File: src/rtl/pixrep_pkg.sv
// Shared definitions for the pixel replication engine: FSM states, scale codes
// and the scale-code to shift decode.
package pixrep_pkg;

  typedef enum logic [1:0] {
    ST_IDLE  = 2'd0,
    ST_RUN   = 2'd1,
    ST_FLUSH = 2'd2,
    ST_DONE  = 2'd3
  } state_e;

  localparam logic [1:0] SCALE_1X   = 2'd0;
  localparam logic [1:0] SCALE_2X   = 2'd1;
  localparam logic [1:0] SCALE_4X   = 2'd2;
  localparam logic [1:0] SCALE_RSVD = 2'd3;

  // The reserved code falls back to 1x.
  function automatic logic [1:0] scale_shift(input logic [1:0] sel);
    case (sel)
      SCALE_1X, SCALE_RSVD: return 2'd0;
      SCALE_2X:             return 2'd1;
      SCALE_4X:             return 2'd2;
      default:              return 2'd0;
    endcase
  endfunction

endpackage

File: src/rtl/pixrep_coord_counter.sv
// Output-frame x/y walker with run-time wrap at (W<<shift)-1 / (H<<shift)-1;
// also supplies the last-pixel flag and the linear output address.
module pixrep_coord_counter #(
  parameter int IMG_WIDTH_IN  = 160,
  parameter int IMG_HEIGHT_IN = 120,
  parameter int X_W           = 10,
  parameter int Y_W           = 9,
  parameter int A_W           = 19
) (
  input  logic           clk,
  input  logic           reset,
  input  logic           clear,
  input  logic           advance,
  input  logic [1:0]     shift,
  output logic [X_W-1:0] x,
  output logic [Y_W-1:0] y,
  output logic           last,
  output logic [A_W-1:0] lin_addr
);

  logic [X_W-1:0] x_last;
  logic [Y_W-1:0] y_last;
  logic [A_W-1:0] row_base;

  assign x_last = X_W'((IMG_WIDTH_IN << shift) - 1);
  assign y_last = Y_W'((IMG_HEIGHT_IN << shift) - 1);
  assign last   = (x == x_last) && (y == y_last);

  // y*W_OUT folded into a constant multiply followed by the scale shift.
  assign row_base = A_W'(y) * A_W'(IMG_WIDTH_IN);
  assign lin_addr = (row_base << shift) + A_W'(x);

  always_ff @(posedge clk) begin
    if (reset || clear) begin
      x <= '0;
      y <= '0;
    end else if (advance) begin
      if (x == x_last) begin
        x <= '0;
        y <= (y == y_last) ? '0 : y + 1'b1;
      end else begin
        x <= x + 1'b1;
      end
    end
  end

endmodule

File: src/rtl/pixel_replication_engine.sv
// Nearest-neighbour frame upscaler (1x/2x/4x), one replicated pixel per clock.
// Optional horizontal mirror on the read side when PIXREP_MIRROR_EN is defined.
//
// state    | meaning
// ST_IDLE  | waiting for START; counters held at zero
// ST_RUN   | one read per cycle while x/y walk the output frame
// ST_FLUSH | last read's data lands, last write issued
// ST_DONE  | DONE pulse, START ignored
module pixel_replication_engine
  import pixrep_pkg::*;
#(
  parameter int IMG_WIDTH_IN  = 160,
  parameter int IMG_HEIGHT_IN = 120,
  parameter int R_ADDR_W      = 15,
  parameter int W_ADDR_W      = 19
) (
  input  logic                CLK,
  input  logic                RESET,
  input  logic                START,
  input  logic [1:0]          SCALE_SEL,
`ifdef PIXREP_MIRROR_EN
  input  logic                MIRROR_X,
`endif
  output logic [R_ADDR_W-1:0] R_ADDR,
  input  logic [7:0]          PIXEL_IN,
  output logic [W_ADDR_W-1:0] W_ADDR,
  output logic [7:0]          W_DATA,
  output logic                W_EN,
  output logic                BUSY,
  output logic                DONE
);

  localparam int X_W = $clog2(IMG_WIDTH_IN * 4);
  localparam int Y_W = $clog2(IMG_HEIGHT_IN * 4);

  state_e              state;
  logic [1:0]          shift;
  logic                run;
  logic                clear;
  logic                last;
  logic [X_W-1:0]      x;
  logic [Y_W-1:0]      y;
  logic [W_ADDR_W-1:0] lin_addr;
  logic [R_ADDR_W-1:0] src_x;
  logic [R_ADDR_W-1:0] src_y;
  logic [R_ADDR_W-1:0] col;

  assign run   = (state == ST_RUN);
  assign clear = (state == ST_IDLE) && START;

  pixrep_coord_counter #(
    .IMG_WIDTH_IN (IMG_WIDTH_IN),
    .IMG_HEIGHT_IN(IMG_HEIGHT_IN),
    .X_W          (X_W),
    .Y_W          (Y_W),
    .A_W          (W_ADDR_W)
  ) u_coord (
    .clk     (CLK),
    .reset   (RESET),
    .clear   (clear),
    .advance (run),
    .shift   (shift),
    .x       (x),
    .y       (y),
    .last    (last),
    .lin_addr(lin_addr)
  );

  assign src_x = R_ADDR_W'(x >> shift);
  assign src_y = R_ADDR_W'(y >> shift);

`ifdef PIXREP_MIRROR_EN
  logic mirror;
  assign col = mirror ? (R_ADDR_W'(IMG_WIDTH_IN - 1) - src_x) : src_x;
`else
  assign col = src_x;
`endif

  assign R_ADDR = src_y * R_ADDR_W'(IMG_WIDTH_IN) + col;

  // Read data arrives in the write cycle, so it passes straight through.
  assign W_DATA = W_EN ? PIXEL_IN : 8'd0;

  always_ff @(posedge CLK) begin
    if (RESET) begin
      state  <= ST_IDLE;
      shift  <= 2'd0;
      W_ADDR <= '0;
      W_EN   <= 1'b0;
      BUSY   <= 1'b0;
      DONE   <= 1'b0;
`ifdef PIXREP_MIRROR_EN
      mirror <= 1'b0;
`endif
    end else begin
      DONE <= 1'b0;
      W_EN <= run;
      if (run) W_ADDR <= lin_addr;
      case (state)
        ST_IDLE: begin
          if (START) begin
            state <= ST_RUN;
            shift <= scale_shift(SCALE_SEL);
            BUSY  <= 1'b1;
`ifdef PIXREP_MIRROR_EN
            mirror <= MIRROR_X;
`endif
          end
        end
        ST_RUN: begin
          if (last) state <= ST_FLUSH;
        end
        ST_FLUSH: begin
          state <= ST_DONE;
          BUSY  <= 1'b0;
          DONE  <= 1'b1;
        end
        ST_DONE: begin
          state <= ST_IDLE;
        end
        default: state <= ST_IDLE;
      endcase
    end
  end

endmodule
File: config.mk
export PLATFORM = asap7
export DESIGN_NAME = pixel_replication_engine
export DESIGN_NICKNAME = d
export VERILOG_FILES = /design/src/rtl/pixrep_pkg.sv /design/src/rtl/pixrep_coord_counter.sv /design/src/rtl/pixel_replication_engine.sv
export SDC_FILE = /design/constraint.sdc
export NUM_CORES = 1
export LEC_CHECK = 0
export ABC_CLOCK_PERIOD_IN_PS = 1228
export BUFFER_PORTS_ARGS = -buffer_cell BUFx2_ASAP7_75t_R
export CORE_MARGIN = 3
export CORE_UTILIZATION = 45
export CORNER = BC
export CTS_CLUSTER_DIAMETER = 5
export CTS_CLUSTER_SIZE = 8
export DETAILED_ROUTE_END_ITERATION = 7
export PLACE_DENSITY = 0.71
export SYNTH_ARGS = -nofsm -noshare
export SYNTH_HDL_FRONTEND = slang
export SYNTH_SLANG_ARGS = --single-unit
File: constraint.sdc
# times in ps, capacitances in fF
create_clock -name CLK -period 1228 [get_ports CLK]
set_input_delay 122.8 -clock CLK [delete_from_list [all_inputs] [get_ports CLK]]
set_output_delay 122.8 -clock CLK [all_outputs]
set_load 3 [all_outputs]
==> flow_summary.json, run 1 <==
{
  "grtUsagem4": 0.0128,
  "crit_arrival_ps": 588,
  "wirelength_um": 1560,
  "status": "complete, no violations",
  "instances_no_fill": 725,
  "setup_viol": 0,
  "cts.path.max_buffers": 2,
  "insertedDiodeCount": 0,
  "routabilityCongestion": 0.560,
  "areaGrowthSynthToFinish_pct": 7.00,
  "min_period_ps": 710,
  "busiest_layer": "M2",
  "crit_required_ps": 1105,
  "clkTransAtPathRegs_ps": 23,
  "syn_area_per_cell_um2": 0.116,
  "die_area_um2": 342,
  "yosysTopAreaCell": "DFFHQNx1",
  "grtUsageTotal": 0.0530,
  "slew_headroom": 0.532,
  "die_y_um": 18.5,
  "setup_tns_ps": 0,
  "grtUsagem2": 0.130,
  "hold_path.class": "reg2reg",
  "post_drt_via_cell_ratio": 7.39,
  "remaining_drc_errors": 0,
  "rsz0062_at_grt": "no",
  "max_freq_mhz": 1410,
  "cts_tree": "built",
  "num_io_pins": 58,
  "netlist.area_leader.share": 0.187,
  "cts_buffers": 5,
  "cts_setup_buffers": 0,
  "ys_seq_area_frac": 0.187,
  "wl_per_cell_um": 2.15,
  "synthCells": 606,
  "rows": 45,
  "synth_seq_cells": 45,
  "place_inst": 717,
  "start_kind": "flip-flop",
  "port_buffers": 57,
  "firstDrtPassIters": 4,
  "vdd_ir_drop_max_v": 0.000690,
  "hold_viol_final": 0,
  "grt_overflow": 0,
  "fillerInstances": 783,
  "synth_nets": 630,
  "pwr_density_cell_nw_per_um2": 1930,
  "ff_latch_area_um2": 13.1,
  "layout_commonest_cell": "INVx1",
  "async_reset_ff_frac": 0,
  "dp_slack_ps": 583,
  "hpwlAfterDp_um": 1260,
  "total_power_mw": 0.145,
  "skew_ps": 3.55,
  "drive_above_1_share": 0.419,
  "cts_resized": 0,
  "synth_cell_types": 41,
  "htreeDepth": 2,
  "synth_flop_cell": "DFFHQNx1",
  "hold_buffers": 0,
  "grtUsagem3": 0.106,
  "fin_ws_ps": 518,
  "grt_pass1_vias": 4844,
  "synthesis.area_um2": 70.2,
  "ant_nets": 0,
  "fin_nets": 658,
  "cts_root_buffer": "BUFx4",
  "floorplan.initialDensity": 0.465,
  "vias": 5356,
  "grt_max_degree": 58,
  "endpoint_kind": "primary output",
  "final_cell_mix": "INVx1, BUFx2, AND2x2",
  "tightest_slew_ps": 150,
  "die_w_um": 18.5,
  "cts.sinks": 45,
  "finalCritPeriodShare": 0.578,
  "drt_iter0_markers": 116,
  "maxSlewViolCount": 0,
  "yosysWarnings": 1,
  "core_um2": 151,
  "grt_pass1_wl_um": 2440,
  "clk_latency_ps": 46,
  "crit_fanout": 57,
  "path_class": "reg2out",
  "cellLeakagePower_nw": 52.8,
  "synth.area.top_cells": "DFFHQNx1, XNOR2x2, AND2x2",
  "multi_input_area_um2": 51.1,
  "maxCapViolCount": 0
}
-- worst paths after layout --
path,startpoint,to,slack (ps),cells past startpoint
worst max register to register,shift[0]$_SDFFE_PP0P_,W_ADDR[18]$_SDFFE_PP0P_,740,15
worst min-delay path,W_ADDR[14]$_SDFFE_PP0P_,W_ADDR[14]$_SDFFE_PP0P_,46,2
worst max-delay path,shift[1]$_SDFFE_PP0P_,R_ADDR[14],518,15
worst min register to register,W_ADDR[14]$_SDFFE_PP0P_,W_ADDR[14]$_SDFFE_PP0P_,46,2
-- through the flow --
stage               cell area (um^2)  hold slack, ps   util
finish                          75.1            46.4  0.498
global placement                74.1            45.5  0.491
floorplan                       70.2            43.9      -
global route                    75.1            47.7  0.498
CTS                             75.1            46.4  0.498
detailed placement              74.1            45.7  0.491
-- cells by family (layout without fill, tap and decap cells) --
family / Yosys count / in the layout / share of synthesized area
buffers and inverters: 102 / 131 / 0.0847
XOR/XNOR: 50 / 50 / 0.114
flip-flops: 45 / 45 / 0.187
adder cells (fa/ha/maj): 18 / 18 / 0.0451
AND/OR/NAND/NOR: 225 / 225 / 0.294
AO/OA/AOI/OAI: 166 / 166 / 0.274
-- where the power goes --
group          total (mW)  internal, mW  switching, mW  leakage (nW)
registers          0.0626        0.0605        0.00211          7.37
clock network      0.0345        0.0120         0.0224         0.627
logic              0.0476        0.0217         0.0259          44.8
-- per-layer routing --
layer	routed length [um]	up-vias
M7	0	-
M2	656	2944
M5	15	0
M1	-	2107
M6	0	0
M4	134	28
M3	751	277
-- synthesized netlist by cell type (all sizes together), types with 26 or more instances --
| library cell | n |
|---|---|
| OA21 | 29 |
| AND2 | 51 |
| INV | 64 |
| NOR2 | 35 |
| OA211 | 30 |
| BUF | 38 |
| NAND2 | 37 |
| DFFHQN | 45 |
| AO21 | 47 |
| XNOR2 | 39 |
| AND3 | 35 |
| OR3 | 26 |
-- critical path, stage by stage (launching register included) --
cell,delay [ps]
DFFHQNx1,37
BUFx3,39
INVx1,88
AOI211x1,47
NOR2x1,25
XNOR2x2,31
AND3x1,18
FAx1,27
FAx1,29
OA211x2,37
AO221x1,23
XNOR2x2,21
OA211x2,28
XNOR2x2,22
XOR2x2,23
BUFx2,16
-- registers in the layout, summed over array words and instances, names as in the netlist --
name / flops
state: 2
u_coord.x: 10
W_ADDR: 19
BUSY: 1
u_coord.y: 9
DONE: 1
shift: 2
W_EN: 1
-- final cells by class --
cell class | count | share of cell area
multi-input cells | 459 | 0.681
flip-flops and latches | 45 | 0.175
repair buffers | 59 | 0.0576
inverters | 64 | 0.0382
well taps | 90 | 0.0349
clock inverters | 3 | 0.00699
clock buffers | 5 | 0.00679
Note: power is estimated with default switching activity, not from simulation.
==> run 2: changes to the inputs <==
--- a/config.mk
+++ b/config.mk
@@ -5,7 +5,7 @@
 export SDC_FILE = /design/constraint.sdc
 export NUM_CORES = 1
 export LEC_CHECK = 0
-export ABC_CLOCK_PERIOD_IN_PS = 1228
+export ABC_CLOCK_PERIOD_IN_PS = 600
 export BUFFER_PORTS_ARGS = -buffer_cell BUFx2_ASAP7_75t_R
 export CORE_MARGIN = 3
 export CORE_UTILIZATION = 45
@@ -13,7 +13,7 @@
 export CTS_CLUSTER_DIAMETER = 5
 export CTS_CLUSTER_SIZE = 8
 export DETAILED_ROUTE_END_ITERATION = 7
-export PLACE_DENSITY = 0.71
+export PLACE_DENSITY = 0.73
 export SYNTH_ARGS = -nofsm -noshare
 export SYNTH_HDL_FRONTEND = slang
 export SYNTH_SLANG_ARGS = --single-unit
==> constraint.sdc (replaced) <==
# times in ps, capacitances in fF
create_clock -name CLK -period 600 [get_ports CLK]
set_input_delay 60 -clock CLK [delete_from_list [all_inputs] [get_ports CLK]]
set_output_delay 60 -clock CLK [all_outputs]
set_load 3 [all_outputs]
==> flow_summary.json, run 2 (same netlist as run 1, synthesis figures left out) <==
{
  "status": "complete, no violations",
  "multi_input_area_um2": 51.1,
  "drt_iter0_markers": 131,
  "crit_arrival_ps": 495,
  "design_area_um2": 75.7,
  "slowest_stage": "DFFHQNx1",
  "cts_tree": "built",
  "start_kind": "flip-flop",
  "maxSlewViolCount": 0,
  "endpoint_kind": "primary output",
  "placed_cell_area_um2": 74.6,
  "grt_pass1_wl_um": 2430,
  "areaGrowthSynthToFinish_pct": 7.79,
  "cp_cell_sequence": "BUFx6f -> OA211x2 -> NOR2x1 -> XNOR2x2 -> AND3x1 -> FAx1 -> FAx1 -> OA211x2 -> AO221x1 -> XNOR2x2 -> OA211x2 -> XNOR2x2 -> XOR2x2 -> BUFx2",
  "cellLeakagePower_nw": 53.7,
  "htreeDepth": 2,
  "grtUsageTotal": 0.0532,
  "hold_path_depth": 2,
  "clk_latency_ps": 47,
  "firstDrtPassIters": 2,
  "fin_nets": 663,
  "crit_fanout": 38,
  "r2r_cells": 14,
  "vias": 5406,
  "die_area_um2": 342,
  "r2r-end": "W_ADDR[18]$_SDFFE_PP0P_",
  "clkTransAtPathRegs_ps": 23,
  "crit_path_max_incr_delay_ps": 63,
  "setup_tns_ps": 0,
  "routabilityCongestion": 0.581,
  "final_cell_mix": "INVx1, BUFx2, AND2x2",
  "fin_util": 0.501,
  "grt_max_degree": 39,
  "skew_ps": 4.25,
  "pwr_density_cell_nw_per_um2": 3920,
  "grt_pass1_vias": 4822,
  "post_drt_via_cell_ratio": 7.41,
  "floorplan.initialDensity": 0.465,
  "hp-start": "RESET",
  "hold_end": "W_ADDR[0]$_SDFFE_PP0P_",
  "hpwlAfterDp_um": 1260,
  "max_flop_register": "W_ADDR",
  "crit_required_ps": 540,
  "core_um2": 151,
  "cts.path.max_buffers": 2,
  "path_class": "reg2out",
  "fillerInstances": 779,
  "remaining_drc_errors": 0,
  "layout_commonest_cell": "INVx1",
  "num_io_pins": 58,
  "slew_headroom": 0.672,
  "wirelength_um": 1560,
  "vdd_ir_drop_max_v": 0.00124,
  "port_buffers": 57,
  "hold_path.class": "in2reg",
  "ant_nets": 0,
  "hold_buffers": 0,
  "rsz0062_at_grt": "no",
  "rows": 45,
  "rrSetupSlack_ps": 145,
  "cts_buffers": 5,
  "hold_viol_final": 0,
  "grt_overflow": 0,
  "insertedDiodeCount": 0,
  "die_w_um": 18.5,
  "cts_setup_buffers": 0,
  "cts_resized": 0,
  "reg.largest.list": "W_ADDR x19, u_coord.x x10, u_coord.y x9",
  "cts_root_buffer": "BUFx4",
  "wl_per_cell_um": 2.13,
  "ff_latch_area_um2": 13.1,
  "maxCapViolCount": 0,
  "r2r_start": "u_coord.y[3]$_SDFFE_PP0P_",
  "max_freq_mhz": 1800,
  "setup_viol": 0,
  "die_y_um": 18.5,
  "largest_reg_flops": 19,
  "cts.sinks": 45,
  "finalCritPeriodShare": 0.925,
  "min_period_ps": 555,
  "drive_above_1_share": 0.423,
  "tightest_slew_ps": 105
}
[run 2: changes by cell type in the layout (fill, tap and decap cells not counted), sizes merged]
cell / before / now
BUF: 64 / 69
[run 2: how the worst max path moves through the flow]
stage                     startpoint          to  slack [ps]  cells after the start
3_3_place_gp   shift[0]$_SDFFE_PP0P_  R_ADDR[14]         115                     14
5_1_grt        shift[0]$_SDFFE_PP0P_  R_ADDR[14]          38                     14
3_5_place_dp   shift[0]$_SDFFE_PP0P_  R_ADDR[14]         110                     14
6_report       shift[0]$_SDFFE_PP0P_  R_ADDR[14]          45                     14
2_1_floorplan  shift[0]$_SDFFE_PP0P_  R_ADDR[14]         116                     15
4_1_cts        shift[0]$_SDFFE_PP0P_  R_ADDR[14]          56                     14
[run 2: critical path: cells and delay by family (launching register included)]
kind                     cells  cell delay (ps)
buffers and inverters        2               45
adder cells (fa/ha/maj)      2               56
flip-flops                   1               63
XOR/XNOR                     4               97
AND/OR/NAND/NOR              2               35
AO/OA/AOI/OAI                4              135
[run 2: per-layer routing]
metal | vias to the layer above | routed length (um) | track usage
M1 | 2118 | - | -
M2 | 2958 | 618 | 0.122
M3 | 306 | 764 | 0.111
M4 | 24 | 158 | 0.0170
M5 | 0 | 15 | 0.00560
M6 | 0 | 0 | 0
M7 | - | 0 | 0
[run 2: area by class of cell]
cell class	count	area share
timing repair buffer	64	0.0645
tap	90	0.0347
clock buffer	5	0.00674
sequential	45	0.173
multi-input combinational	459	0.676
clock inverter	3	0.00694
inverter	64	0.0380
[run 2: stage by stage]
step                      power (mW)  hold slack (ps)  setup WS [ps]  cells
final                          0.296             30.5           44.8    730
after global routing           0.306             30.0           37.6    730
after CTS                      0.298             30.6           56.0    730
after detailed placement       0.231             45.3            110    722
after global placement         0.230             45.3            115    722
after floorplan                0.211             43.9            116    606
[run 2: power breakdown]
part / switching, mW / total [mW] / leakage (nW) / internal [mW]
Sequential: 0.00472 / 0.128 / 7.37 / 0.124
Combinational: 0.0526 / 0.0971 / 45.8 / 0.0445
Clock: 0.0460 / 0.0707 / 0.627 / 0.0246
Total: 0.103 / 0.296 / 53.7 / 0.193
